--- src/rtl/butterfly_pkg.sv ---
// Shared types and constants for the butterfly serial-to-parallel block.
// The permuted slot order is enabled by defining BUTTERFLY_S2P_PERMUTE_EN.
package butterfly_pkg;

  typedef enum logic {
    FILL = 1'b0,
    FULL = 1'b1
  } s2p_state_e;

  // Number of word-counter bits above the slot index that feed the rotation.
  localparam int POPCNT_WIN = 8;

  function automatic logic [3:0] popcount_win(input logic [POPCNT_WIN-1:0] v);
    logic [3:0] n;
    n = '0;
    for (int i = 0; i < POPCNT_WIN; i++) begin
      n = n + {3'b000, v[i]};
    end
    return n;
  endfunction

endpackage

--- src/rtl/butterfly_slot_calc.sv ---
// Maps the running word count to a frame slot: linear by default, rotated by
// the popcount of the frame-number window when BUTTERFLY_S2P_PERMUTE_EN is defined.
module butterfly_slot_calc
  import butterfly_pkg::*;
#(
  parameter int num_output = 8
) (
  input  logic [31:0]                   wcnt,
  output logic [$clog2(num_output)-1:0] slot
);

  localparam int L = $clog2(num_output);

`ifdef BUTTERFLY_S2P_PERMUTE_EN
  logic [3:0]   ones;
  logic [L+3:0] sum;
  logic         unused_bits;

  // The mod num_output falls out of keeping only the low L bits of the sum.
  always_comb begin
    ones = popcount_win(wcnt[L +: POPCNT_WIN]);
    sum  = {4'b0000, wcnt[L-1:0]} + {{L{1'b0}}, ones};
    slot = sum[L-1:0];
  end

  assign unused_bits = ^{sum[L+3:L], wcnt[31:L+POPCNT_WIN]};
`else
  logic unused_bits;

  always_comb begin
    slot = wcnt[L-1:0];
  end

  assign unused_bits = ^wcnt[31:L];
`endif

endmodule

--- src/rtl/butterfly_s2p.sv ---
// Serial-to-parallel frame assembler with a parallel bypass path.
// Slot ordering is linear unless BUTTERFLY_S2P_PERMUTE_EN is defined.
module butterfly_s2p
  import butterfly_pkg::*;
#(
  parameter int data_width = 16,
  parameter int num_output = 8
) (
  input  logic                             clk,
  input  logic                             rst_n,
  input  logic                             by_pass,
  input  logic [data_width-1:0]            up_serial_dat,
  input  logic                             up_serial_vld,
  output logic                             up_serial_rdy,
  input  logic [num_output*data_width-1:0] up_parallel_dat,
  input  logic                             up_parallel_vld,
  output logic                             up_parallel_rdy,
  output logic [num_output*data_width-1:0] dn_dat,
  output logic                             dn_vld,
  input  logic                             dn_rdy,
  output s2p_state_e                       dbg_state
);

  // Handshakes: a word/frame moves on a rising clk edge where vld & rdy are
  // both high; a producer holding vld keeps its data stable until it moves.

  localparam int L = $clog2(num_output);
  localparam logic [L-1:0] LAST_IDX = L'(num_output - 1);

  s2p_state_e state_q, state_d;
  logic [31:0] wcnt_q, wcnt_d;
  logic [num_output-1:0][data_width-1:0] slots_q, slots_d;

  logic [L-1:0] wr_slot;
  logic         ser_rdy;
  logic         accept;
  logic         drain;

  butterfly_slot_calc #(
    .num_output(num_output)
  ) u_slot_calc (
    .wcnt(wcnt_q),
    .slot(wr_slot)
  );

  // While by_pass is high the serial side is frozen: no fill, no drain.
  always_comb begin
    state_d = state_q;
    wcnt_d  = wcnt_q;
    slots_d = slots_q;
    ser_rdy = (state_q == FILL) && !by_pass;
    accept  = ser_rdy && up_serial_vld;
    drain   = (state_q == FULL) && !by_pass && dn_rdy;

    if (accept) begin
      slots_d[wr_slot] = up_serial_dat;
      wcnt_d           = wcnt_q + 32'd1;
      if (wcnt_q[L-1:0] == LAST_IDX) begin
        state_d = FULL;
      end
    end

    if (drain) begin
      state_d = FILL;
    end
  end

  always_comb begin
    up_serial_rdy   = ser_rdy;
    up_parallel_rdy = by_pass && dn_rdy;
    dn_vld          = by_pass ? up_parallel_vld : (state_q == FULL);
    dn_dat          = by_pass ? up_parallel_dat : slots_q;
    dbg_state       = state_q;
  end

  always_ff @(posedge clk or negedge rst_n) begin
    if (!rst_n) begin
      state_q <= FILL;
      wcnt_q  <= '0;
      slots_q <= '0;
    end else begin
      state_q <= state_d;
      wcnt_q  <= wcnt_d;
      slots_q <= slots_d;
    end
  end

endmodule
--- config.mk ---
export PLATFORM = ihp-sg13g2
export DESIGN_NAME = butterfly_s2p
export DESIGN_NICKNAME = d
export VERILOG_FILES = /design/src/rtl/butterfly_pkg.sv /design/src/rtl/butterfly_slot_calc.sv /design/src/rtl/butterfly_s2p.sv
export SDC_FILE = /design/constraint.sdc
export NUM_CORES = 1
export LEC_CHECK = 0
export BUFFER_PORTS_ARGS = -buffer_cell sg13g2_buf_2
export CAP_MARGIN = 25
export CORE_UTILIZATION = 54
export CTS_BUF_LIST = sg13g2_buf_8
export DETAILED_ROUTE_END_ITERATION = 10
export PLACE_DENSITY = 0.82
export SLEW_MARGIN = 20
export SYNTH_ARGS = -nofsm -noshare
export SYNTH_HDL_FRONTEND = slang
export SYNTH_HIERARCHICAL = 1
export SYNTH_SLANG_ARGS = --single-unit
--- constraint.sdc ---
create_clock -name clk -period 1.4 [get_ports clk]
set_input_delay 0.28 -clock clk [delete_from_list [all_inputs] [get_ports clk]]
set_output_delay 0.28 -clock clk [all_outputs]
set_load 0.05 [all_outputs]
--- ihp-sg13g2_excerpts/config.mk ---
# Some lines of ihp-sg13g2/config.mk
# The design's config.mk overrides what is set with ?=.
export DONT_USE_CELLS += \
sg13g2_lgcp_1 \
sg13g2_sighold \
sg13g2_slgcp_1 \
sg13g2_dfrbp_2
export CORE_MARGIN ?= 17.5
export PLACE_DENSITY ?= 0.65
export MIN_ROUTING_LAYER    ?= Metal2
export MAX_ROUTING_LAYER    ?= Metal5
--- ihp-sg13g2_excerpts/tech.lef ---
# Some lines of ihp-sg13g2/lef/sg13g2_tech.lef
LAYER Metal1
  TYPE ROUTING ;
  DIRECTION HORIZONTAL ;
  PITCH 0.42 ;
  WIDTH 0.16 ;
END Metal1
LAYER Metal2
  TYPE ROUTING ;
  DIRECTION VERTICAL ;
  PITCH 0.48 ;
  WIDTH 0.20 ;
END Metal2
LAYER Metal3
  TYPE ROUTING ;
  DIRECTION HORIZONTAL ;
  PITCH 0.42 ;
  WIDTH 0.20 ;
END Metal3
LAYER Metal4
  TYPE ROUTING ;
  DIRECTION VERTICAL ;
  PITCH 0.48 ;
  WIDTH 0.20 ;
END Metal4
LAYER Metal5
  TYPE ROUTING ;
  DIRECTION HORIZONTAL ;
  PITCH 0.42 ;
  WIDTH 0.20 ;
END Metal5
# Some lines of ihp-sg13g2/lef/sg13g2_stdcell.lef
SITE CoreSite
  CLASS CORE ;
  SIZE 0.48 BY 3.78 ;
END CoreSite
--- ihp-sg13g2_excerpts/setRC.tcl ---
# Some lines of ihp-sg13g2/setRC.tcl
# Resistance in kohm and capacitance in pF, per um of wire. Final timing uses extracted values instead.
set_layer_rc -layer Metal2 -resistance 2.53519E-03 -capacitance 1.69121E-04
set_layer_rc -layer Metal3 -resistance 1.54329E-03 -capacitance 1.82832E-04
set_layer_rc -layer Metal4 -resistance 6.31424E-04 -capacitance 1.66454E-04
set_layer_rc -layer Metal5 -resistance 6.84051E-04 -capacitance 8.57431E-05
set_wire_rc -signal -resistance 2.07259E-03 -capacitance 1.73072E-04
set_wire_rc -clock -resistance 2.48603E-03 -capacitance 1.44812E-04
--- ihp-sg13g2_excerpts/cells.lib ---
/* Parts of the Liberty data used for synthesis and timing (excerpt, values as in the source). It
   holds, for a selection of cell families, the type with the most instances after synthesis of the
   first run. Some cells of the worst setup path after layout of the first run are included. Delay
   tables are given for some arcs of that path, cut to the rows and columns near its slews and
   loads. Where several tables fit an arc's edges, the slowest sets its delay; tables that set no
   delay on this path are left out. Everything else is left out. */
/* ihp-sg13g2/lib/sg13g2_stdcell_typ_1p20V_25C.lib */
library (sg13g2_stdcell_typ_1p20V_25C) {
  delay_model : table_lookup;
  capacitive_load_unit (1,pf);
  leakage_power_unit : "1pW";
  time_unit : "1ns";
  voltage_unit : "1V";
  nom_temperature : 25;
  nom_voltage : 1.2;
  operating_conditions (sg13g2_stdcell_typ_1p20V_25C) {
    process : 1;
    temperature : 25;
    voltage : 1.2;
  }
  lu_table_template (TIMING_DELAY_7x7ds1) {
    variable_1 : input_net_transition;
    variable_2 : total_output_net_capacitance;
  }
  cell (sg13g2_buf_1) {
    area : 7.2576;
    cell_leakage_power : 110.317;
    pin (X) {
      direction : "output";
      function : "A";
      max_capacitance : 0.3;
    }
    pin (A) {
      direction : "input";
      capacitance : 0.00226339;
    }
  }
  cell (sg13g2_buf_2) {
    area : 9.072;
    pin (X) {
      direction : "output";
      function : "A";
      max_capacitance : 0.6;
      timing () {
        related_pin : "A";
        timing_sense : positive_unate;
        timing_type : combinational;
        cell_rise (TIMING_DELAY_7x7ds1) {
          index_1 ("0.0186, 0.0966, 0.174");
          index_2 ("0.001, 0.0468");
          values ( \
            "0.0560683, 0.126202", \
            "0.0935084, 0.164723", \
            "0.117733, 0.190429" \
          );
        }
        cell_fall (TIMING_DELAY_7x7ds1) {
          index_1 ("0.0186, 0.0966");
          index_2 ("0.0468, 0.078, 0.1296");
          values ( \
            "0.122568, 0.157706, 0.215185", \
            "0.160149, 0.195372, 0.252816" \
          );
        }
      }
    }
    pin (A) {
      direction : "input";
      capacitance : 0.00261926;
    }
  }
  cell (sg13g2_buf_4) {
    area : 14.5152;
    pin (X) {
      direction : "output";
      function : "A";
      max_capacitance : 1.2;
      timing () {
        related_pin : "A";
        timing_sense : positive_unate;
        timing_type : combinational;
        cell_rise (TIMING_DELAY_7x7ds1) {
          index_1 ("0.0186, 0.0966");
          index_2 ("0.001, 0.0936");
          values ( \
            "0.0708627, 0.146472", \
            "0.112562, 0.189354" \
          );
        }
      }
    }
    pin (A) {
      direction : "input";
      capacitance : 0.00370215;
    }
  }
  cell (sg13g2_buf_8) {
    area : 23.5872;
    pin (X) {
      direction : "output";
      function : "A";
      max_capacitance : 2.4;
      timing () {
        related_pin : "A";
        timing_sense : positive_unate;
        timing_type : combinational;
        cell_rise (TIMING_DELAY_7x7ds1) {
          index_1 ("0.0186, 0.0966");
          index_2 ("0.001, 0.1872");
          values ( \
            "0.0558704, 0.128711", \
            "0.0936785, 0.167695" \
          );
        }
      }
    }
    pin (A) {
      direction : "input";
      capacitance : 0.00856578;
    }
  }
  cell (sg13g2_dfrbpq_1) {
    area : 48.9888;
    cell_leakage_power : 510.516;
    pin (Q) {
      direction : "output";
      function : "IQ";
      max_capacitance : 0.3;
    }
    pin (CLK) {
      direction : "input";
      capacitance : 0.00276968;
    }
    pin (D) {
      direction : "input";
      capacitance : 0.00141962;
    }
    pin (RESET_B) {
      direction : "input";
      capacitance : 0.00508666;
    }
    ff (IQ,IQN) {
      clear : "RESET_B'";
      clocked_on : "CLK";
      next_state : "D";
    }
  }
  cell (sg13g2_mux2_1) {
    area : 18.144;
    cell_leakage_power : 246.339;
    pin (X) {
      direction : "output";
      function : "(!S*A0)+(S*A1)";
      max_capacitance : 0.3;
      timing () {
        related_pin : "S";
        timing_sense : negative_unate;
        timing_type : combinational;
        when : "(A0 * !A1)";
        cell_fall (TIMING_DELAY_7x7ds1) {
          index_1 ("0.0186, 0.0966");
          index_2 ("0.001, 0.0234, 0.039");
          values ( \
            "0.138607, 0.204684, 0.240811", \
            "0.171992, 0.237997, 0.274246" \
          );
        }
      }
    }
    pin (A0) {
      direction : "input";
      capacitance : 0.00278055;
    }
    pin (A1) {
      direction : "input";
      capacitance : 0.00288461;
    }
    pin (S) {
      direction : "input";
      capacitance : 0.00505031;
    }
  }
  cell (sg13g2_xor2_1) {
    area : 14.5152;
    cell_leakage_power : 184.817;
    pin (X) {
      direction : "output";
      function : "(A^B)";
      max_capacitance : 0.3;
    }
    pin (A) {
      direction : "input";
      capacitance : 0.00574527;
    }
    pin (B) {
      direction : "input";
      capacitance : 0.00513561;
    }
  }
}
The excerpt's cells in the synthesized netlist of the first run:

Instances and area
* mux2_1: number 257, area of all instances 4663.0 sq um
* dfrbpq_1: number 161, area of all instances 7887.2 sq um
* buf_1: number 39, area of all instances 283.0 sq um
* xor2_1: number 19, area of all instances 275.8 sq um
* buf_4: number 14, area of all instances 203.2 sq um
* buf_2: number 6, area of all instances 54.4 sq um
* buf_8: number 3, area of all instances 70.8 sq um
* types not in the excerpt (19): number 100, area of all instances 996.1 sq um
* total: number 599, area of all instances 14433.6 sq um

Cell delays on the worst setup path of the routed design of the first run:

Loads are pin plus wire capacitance. Wire resistance can move a delay away from a plain table lookup.

* kind: input-to-output
* arrival at the input port: 0.2800 ns

Arcs
* buf_2: arc A to X, edge in and out rise to rise, input wire delay 0.0001 ns, slew at the input 0.0001 ns, output load 0.0271 pF, arc delay 0.0869 ns
* buf_4: arc A to X, edge in and out rise to rise, input wire delay 0.0002 ns, slew at the input 0.0640 ns, output load 0.0495 pF, arc delay 0.1342 ns
* buf_8: arc A to X, edge in and out rise to rise, input wire delay 0.0020 ns, slew at the input 0.0649 ns, output load 0.0513 pF, arc delay 0.0976 ns
* buf_4: arc A to X, edge in and out rise to rise, input wire delay 0.0016 ns, slew at the input 0.0392 ns, output load 0.0507 pF, arc delay 0.1221 ns
* mux2_1: arc S to X, edge in and out rise to fall, input wire delay 0.0008 ns, slew at the input 0.0655 ns, output load 0.0040 pF, arc delay 0.1676 ns
* buf_2: arc A to X, edge in and out fall to fall, input wire delay 0.0000 ns, slew at the input 0.0377 ns, output load 0.0568 pF, arc delay 0.1422 ns

* data arrival time: 1.0366 ns
* data required time: 1.1200 ns
* slack: 0.0834 ns

==> results.md, run 1 <==
- Ant diodes: 0
- Routed vias/inst: 5.74
- Tap Cells: 0
- DRC Markers: 0
- Vias in the first global route: 5394
- Hold WS: 0.197 ns
- Post-Syn Instances: 468
- Final nets: 982
- First-pass GRT wire length: 41.3 mm
- # Post-CTS Setup Buffers: 0
- CP Data Arrival Time: 1.04 ns
- Final setup viols: 0
- Avg Inst Size Synth: 25.5 µm²
- Clock Path Buffers: 3
- Layout cell share with drive strength beyond 1: 0.445
- Leakage Power: 481 nW
- IO buf count: 281
- Highest Clock Rate: 760 MHz
- Pre-antenna DRT Iters: 4
- Critical Path Start Type: input port
- Syn nets: 618
- Clock Skew: 0.00913 ns
- Gr ovfl total: 0
- Hold Fails Final Rpt: 0
- Clock buffer count from CTS: 49
- CTS H-tree lvls: 5
- Pwr dens: 1080 nW/µm²
- Clock Latency Late Sink: 0.30 ns
- Tmin final: 1.32 ns
- Endpoint class of the critical path: output pin
- DPL Wire Length: 22.5 mm
- Status: finished, violations left
- FF-to-FF path depth: 6
- Hold/Removal Path Class: input port to register
- WL final: 27.9 mm
- Iter 0 DRT Violations: 160
- DR vias: 4783
- Failing checks: fanout limit
- Peak supply drop: 10.2 mV
- Crit path required time: 1.12 ns
- CTS Hold Buffers Added: 0
- Max Slew Vio Count: 0
- Area of the die: 33700 µm²
- Crit path kind: input port to output pin
- Post-Syn Area: 11900 µm²
- GRT Overall Usage: 0.108
- Setup TNS: 0 ns
- Routed Antenna Nets: 0
- CTS tree: done
- Reg2Reg Launch Point: dbg_state
- RSZ-0062 raised after global routing: false
- Final period util: 0.940
- Clk slew on worst S/H paths: 0.02 ns
- Critical Path Fanout Max: 8
- Std-Cell Rows: 38
- Routability Congestion: 0.556
- CTS sink cnt: 132
- Number of max-cap violations: 0
- Largest net degree at the start of global routing: 17
- Wirelength per Cell: 33.5 µm
- Yosys synthesis warning count: 4
- Antenna violations before repair: 0
- Die Height: 184 µm
- Root Driver: buf_8
- Die X: 184 µm
- Max_slew headroom: 0.903
- PostCTS Resize Cnt: 0
- Max-fanout violation count: 1
- Core Region: 21300 µm²
- Layout area overhead: 34.7%
- Initial core utilization: 0.560
- Slew @ Worst Pin: 0.243 ns
- Reg-to-Reg End: slots_q[18]
- Num ports: 282
- Crit path to: dn_dat[73]
- Critical Path Start: by_pass
- R2r setup slk: 0.16 ns
## how the worst min path moves through the flow
stage                       start      endpoint  slack, ns  cells past startpoint
finish              up_serial_vld     wcnt_q[0]       0.20                      3
global route        up_serial_vld     wcnt_q[0]       0.18                      3
CTS                 up_serial_vld     wcnt_q[0]       0.18                      3
detailed placement   slots_q[101]  slots_q[101]       0.31                      1
global placement      slots_q[39]   slots_q[39]       0.31                      1
floorplan               wcnt_q[2]     wcnt_q[2]       0.27                      1
## cell usage in the layout, fill, tap and decap left out
| master | count |
|---|---|
| buf_2 | 296 |
| mux2_1 | 257 |
| dfrbpq_1 | 132 |
| buf_8 | 64 |
| buf_1 | 46 |
| buf_4 | 9 |
| nand3_1 | 5 |
| inv_1 | 5 |
| xnor2_1 | 3 |
| nand2_1 | 3 |
| nand3b_1 | 3 |
| and2_1 | 2 |
| nor2b_1 | 2 |
| nor2_2 | 1 |
| nand2_2 | 1 |
| and3_1 | 1 |
| nor2_1 | 1 |
| nor3_1 | 1 |
| nand4_1 | 1 |
| o21ai_1 | 1 |
## power breakdown
part | switching [W] | internal [W] | total [W]
clock network | 0.00122 | 0.00256 | 0.00379
logic | 0.00282 | 0.00230 | 0.00512
registers | 0.000761 | 0.00764 | 0.00840
## per-stage QoR
| step | setup WS [ns] | utilization | total power (W) | std cells | area (µm²) |
|---|---|---|---|---|---|
| 2_1_floorplan | 0.0127 | - | 0.0119 | 468 | 11900 |
| 3_3_place_gp | 0.0436 | 0.699 | 0.0134 | 781 | 14900 |
| 3_5_place_dp | 0.00773 | 0.699 | 0.0136 | 781 | 14900 |
| 4_1_cts | 0.00324 | 0.754 | 0.0174 | 834 | 16100 |
| 5_1_grt | 0.0310 | 0.754 | 0.0179 | 834 | 16100 |
| 6_report | 0.0834 | 0.754 | 0.0173 | 834 | 16100 |
## routing by layer
metal,global-route usage,wire length [µm],vias up
Metal1,-,-,2513
Metal3,0.172,12400,43
Metal2,0.270,15200,2227
Metal4,0,284,0
Metal5,0,0,-
## registers in the layout (all words and copies together), names as in the netlist
| name | cells |
|---|---|
| slots_q | 128 |
| wcnt_q | 3 |
| dbg_state | 1 |
## critical path: stages
cell and delay [ns]:
buf_2 0.09, buf_4 0.13, buf_8 0.10, buf_4 0.12, mux2_1 0.17, buf_2 0.14
## area by class of cell
class	count	area, µm²
clock buffer	49	1160
clock inverter	4	21.8
fill	836	5230
inverter	1	5.44
multi-input combinational	282	4920
sequential	132	6470
timing repair buffer	366	3500
No activity file was read; power rests on OpenSTA's default activity.
==> inputs of run 2 (changes only) <==
- CTS_BUF_LIST: sg13g2_buf_8 -> sg13g2_buf_4 sg13g2_buf_8
- PLACE_DENSITY: 0.82 -> 0.84
==> run 2 against run 1 <==
Against the previous run:
- clock skew down 0.0037 ns
- die area unchanged
- critical path depth down 1
- global-route usage up 0.16 points
- non-clock buffer count up 1
- fmax down 2.3%
- final area up 0.42%
- the run still ends with fanout limit unresolved
- cell count up 0.12%
- first-iteration DRC count up 26%
- utilization up 0.32 points
==> results.md, run 2 (synthesis gave the netlist of run 1 again) <==
- CTS tree: done
- Tap Cells: 0 (unchanged)
- Max_slew headroom: 0.906 (+0.00249)
- Layout area overhead: 35.3%
- Die X: 184 µm (unchanged)
- Status: finished, violations left
- IO buf count: 281 (unchanged)
- CTS Hold Buffers Added: 0 (unchanged)
- Critical Path Start Type: input port
- Slew @ Worst Pin: 0.236 ns (-0.00624 ns)
- Final period util: 0.962 (+0.0220)
- Leakage Power: 487 nW (+1.2%)
- Number of max-cap violations: 0 (unchanged)
- Worst hold stages: 3 (unchanged)
- Clock Skew: 0.00548 ns (-0.00365 ns)
- Vias in the first global route: 5392 (-0.037%)
- Reg-to-Reg End: slots_q[7]
- Root Driver: buf_8
- Peak supply drop: 11.6 mV (+13%)
- Num ports: 282 (unchanged)
- First-pass GRT wire length: 41.4 mm (+0.17%)
- CTS H-tree lvls: 5 (unchanged)
- R2r setup slk: 0.22 ns (+0.06 ns)
- Highest Clock Rate: 742 MHz (-2.3%)
- Core Region: 21300 µm² (unchanged)
- Largest net degree at the start of global routing: 17 (unchanged)
- Setup TNS: 0 ns (unchanged)
- GRT Overall Usage: 0.110 (+0.00160)
- Hold/Removal Path Class: input port to register
- Most common cell after layout, fill and taps aside: buf_2
- Hold WS: 0.177 ns (-0.0207 ns)
- Routed Antenna Nets: 0 (unchanged)
- Max Slew Vio Count: 0 (unchanged)
- Most frequent cells in the layout: buf_2 (298), mux2_1 (257), dfrbpq_1 (132), buf_8 (61), buf_1 (42)
- Final nets: 983 (+0.10%)
- Die Height: 184 µm (unchanged)
- Routed vias/inst: 5.80 (+1.2%)
- Ant diodes: 0 (unchanged)
- Endpoint class of the critical path: output pin
- DRC Markers: 0 (unchanged)
- Clk slew on worst S/H paths: 0.02 ns (about the same)
- Area of the die: 33700 µm² (unchanged)
- Gr ovfl total: 0 (unchanged)
- Antenna violations before repair: 0 (unchanged)
- Largest reg by FF count: slots_q
- Final setup viols: 0 (unchanged)
- Crit path kind: input port to output pin
- Max-fanout violation count: 1 (unchanged)
- DR vias: 4847 (+1.3%)
- Initial core utilization: 0.560 (unchanged)
- Number of flip-flops in the largest register: 128 (unchanged)
- Hold EP: dbg_state
- CTS sink cnt: 132 (unchanged)
- Clock Path Buffers: 3 (unchanged)
- Post-Layout Cell Count: 835 (+0.12%)
- Failing checks: fanout limit
- Critical Path Fanout Max: 7 (-1)
- FF-to-FF path depth: 6 (unchanged)
- CP Data Arrival Time: 1.07 ns (+0.03 ns)
- Pre-antenna DRT Iters: 4 (unchanged)
- RSZ-0062 raised after global routing: false
- Hold Fails Final Rpt: 0 (unchanged)
- Layout cell share with drive strength beyond 1: 0.450 (+0.00546)
- DPL Wire Length: 22.5 mm (-0.27%)
- Cell count after placement: 782 (+0.13%)
- Origin of the worst min-delay path: up_serial_vld
- WL final: 28.2 mm (+0.82%)
- Std-Cell Rows: 38 (unchanged)
- # Post-CTS Setup Buffers: 0 (unchanged)
- Reg2Reg Launch Point: dbg_state
- Iter 0 DRT Violations: 202 (+26%)
- Clock Latency Late Sink: 0.30 ns (about the same)
- Pwr dens: 1080 nW/µm² (-0.13%)
- Wirelength per Cell: 33.7 µm (+0.70%)
- Routability Congestion: 0.580 (+4.4%)
- Crit path required time: 1.12 ns (about the same)
- Tmin final: 1.35 ns (+0.0308 ns)
- Clock buffer count from CTS: 49 (unchanged)
## run 2: layout make-up
cell class / count / area, µm²
Fill cell: 800 / 5170
Multi-Input combinational cell: 282 / 4920
Sequential cell: 132 / 6470
Timing Repair Buffer: 367 / 3570
Inverter: 1 / 5.44
Clock inverter: 4 / 21.8
Clock buffer: 49 / 1160
## run 2: worst max-delay path: stages
cell and delay [ns]:
buf_2 0.12, buf_8 0.11, buf_1 0.20, mux2_1 0.21, buf_2 0.14
## run 2: worst max path at each step
stage	end	start	cells past startpoint	slack, ns
5_1_grt	dn_dat[79]	by_pass	5	0.002
2_1_floorplan	slots_q[117]	dbg_state	7	0.01
3_3_place_gp	slots_q[85]	by_pass	8	0.05
4_1_cts	dn_dat[89]	by_pass	5	0.02
6_report	dn_dat[111]	by_pass	5	0.05
3_5_place_dp	slots_q[7]	by_pass	7	0.03
## run 2: layer usage
metal | track usage | routed length, µm | share of wire | vias to the layer above
Metal5 | 0 | 0 | 0 | -
Metal1 | - | - | - | 2513
Metal4 | 0.000664 | 313 | 0.011 | 0
Metal2 | 0.276 | 15300 | 0.54 | 2283
Metal3 | 0.172 | 12500 | 0.45 | 51
## run 2: power breakdown
group	total [W]	internal (W)	switching [W]
logic	0.00515	0.00233	0.00283
clock network	0.00380	0.00256	0.00124
registers	0.00840	0.00764	0.000764
total	0.0174	0.0125	0.00483
## run 2: repair_timing
action	CTS	global route
endpoints found under the hold margin	0	0
resized for setup	0	2
setup endpoints to repair	0	5
## run 2: per-stage QoR
stage / setup WS (ns) / utilization / area, µm² / power (W)
2_1_floorplan: 0.0127 / - / 11900 / 0.0119
3_3_place_gp: 0.0466 / 0.702 / 15000 / 0.0134
3_5_place_dp: 0.0299 / 0.702 / 15000 / 0.0136
4_1_cts: 0.0177 / 0.757 / 16100 / 0.0174
5_1_grt: 0.00219 / 0.758 / 16100 / 0.0180
6_report: 0.0526 / 0.758 / 16100 / 0.0174
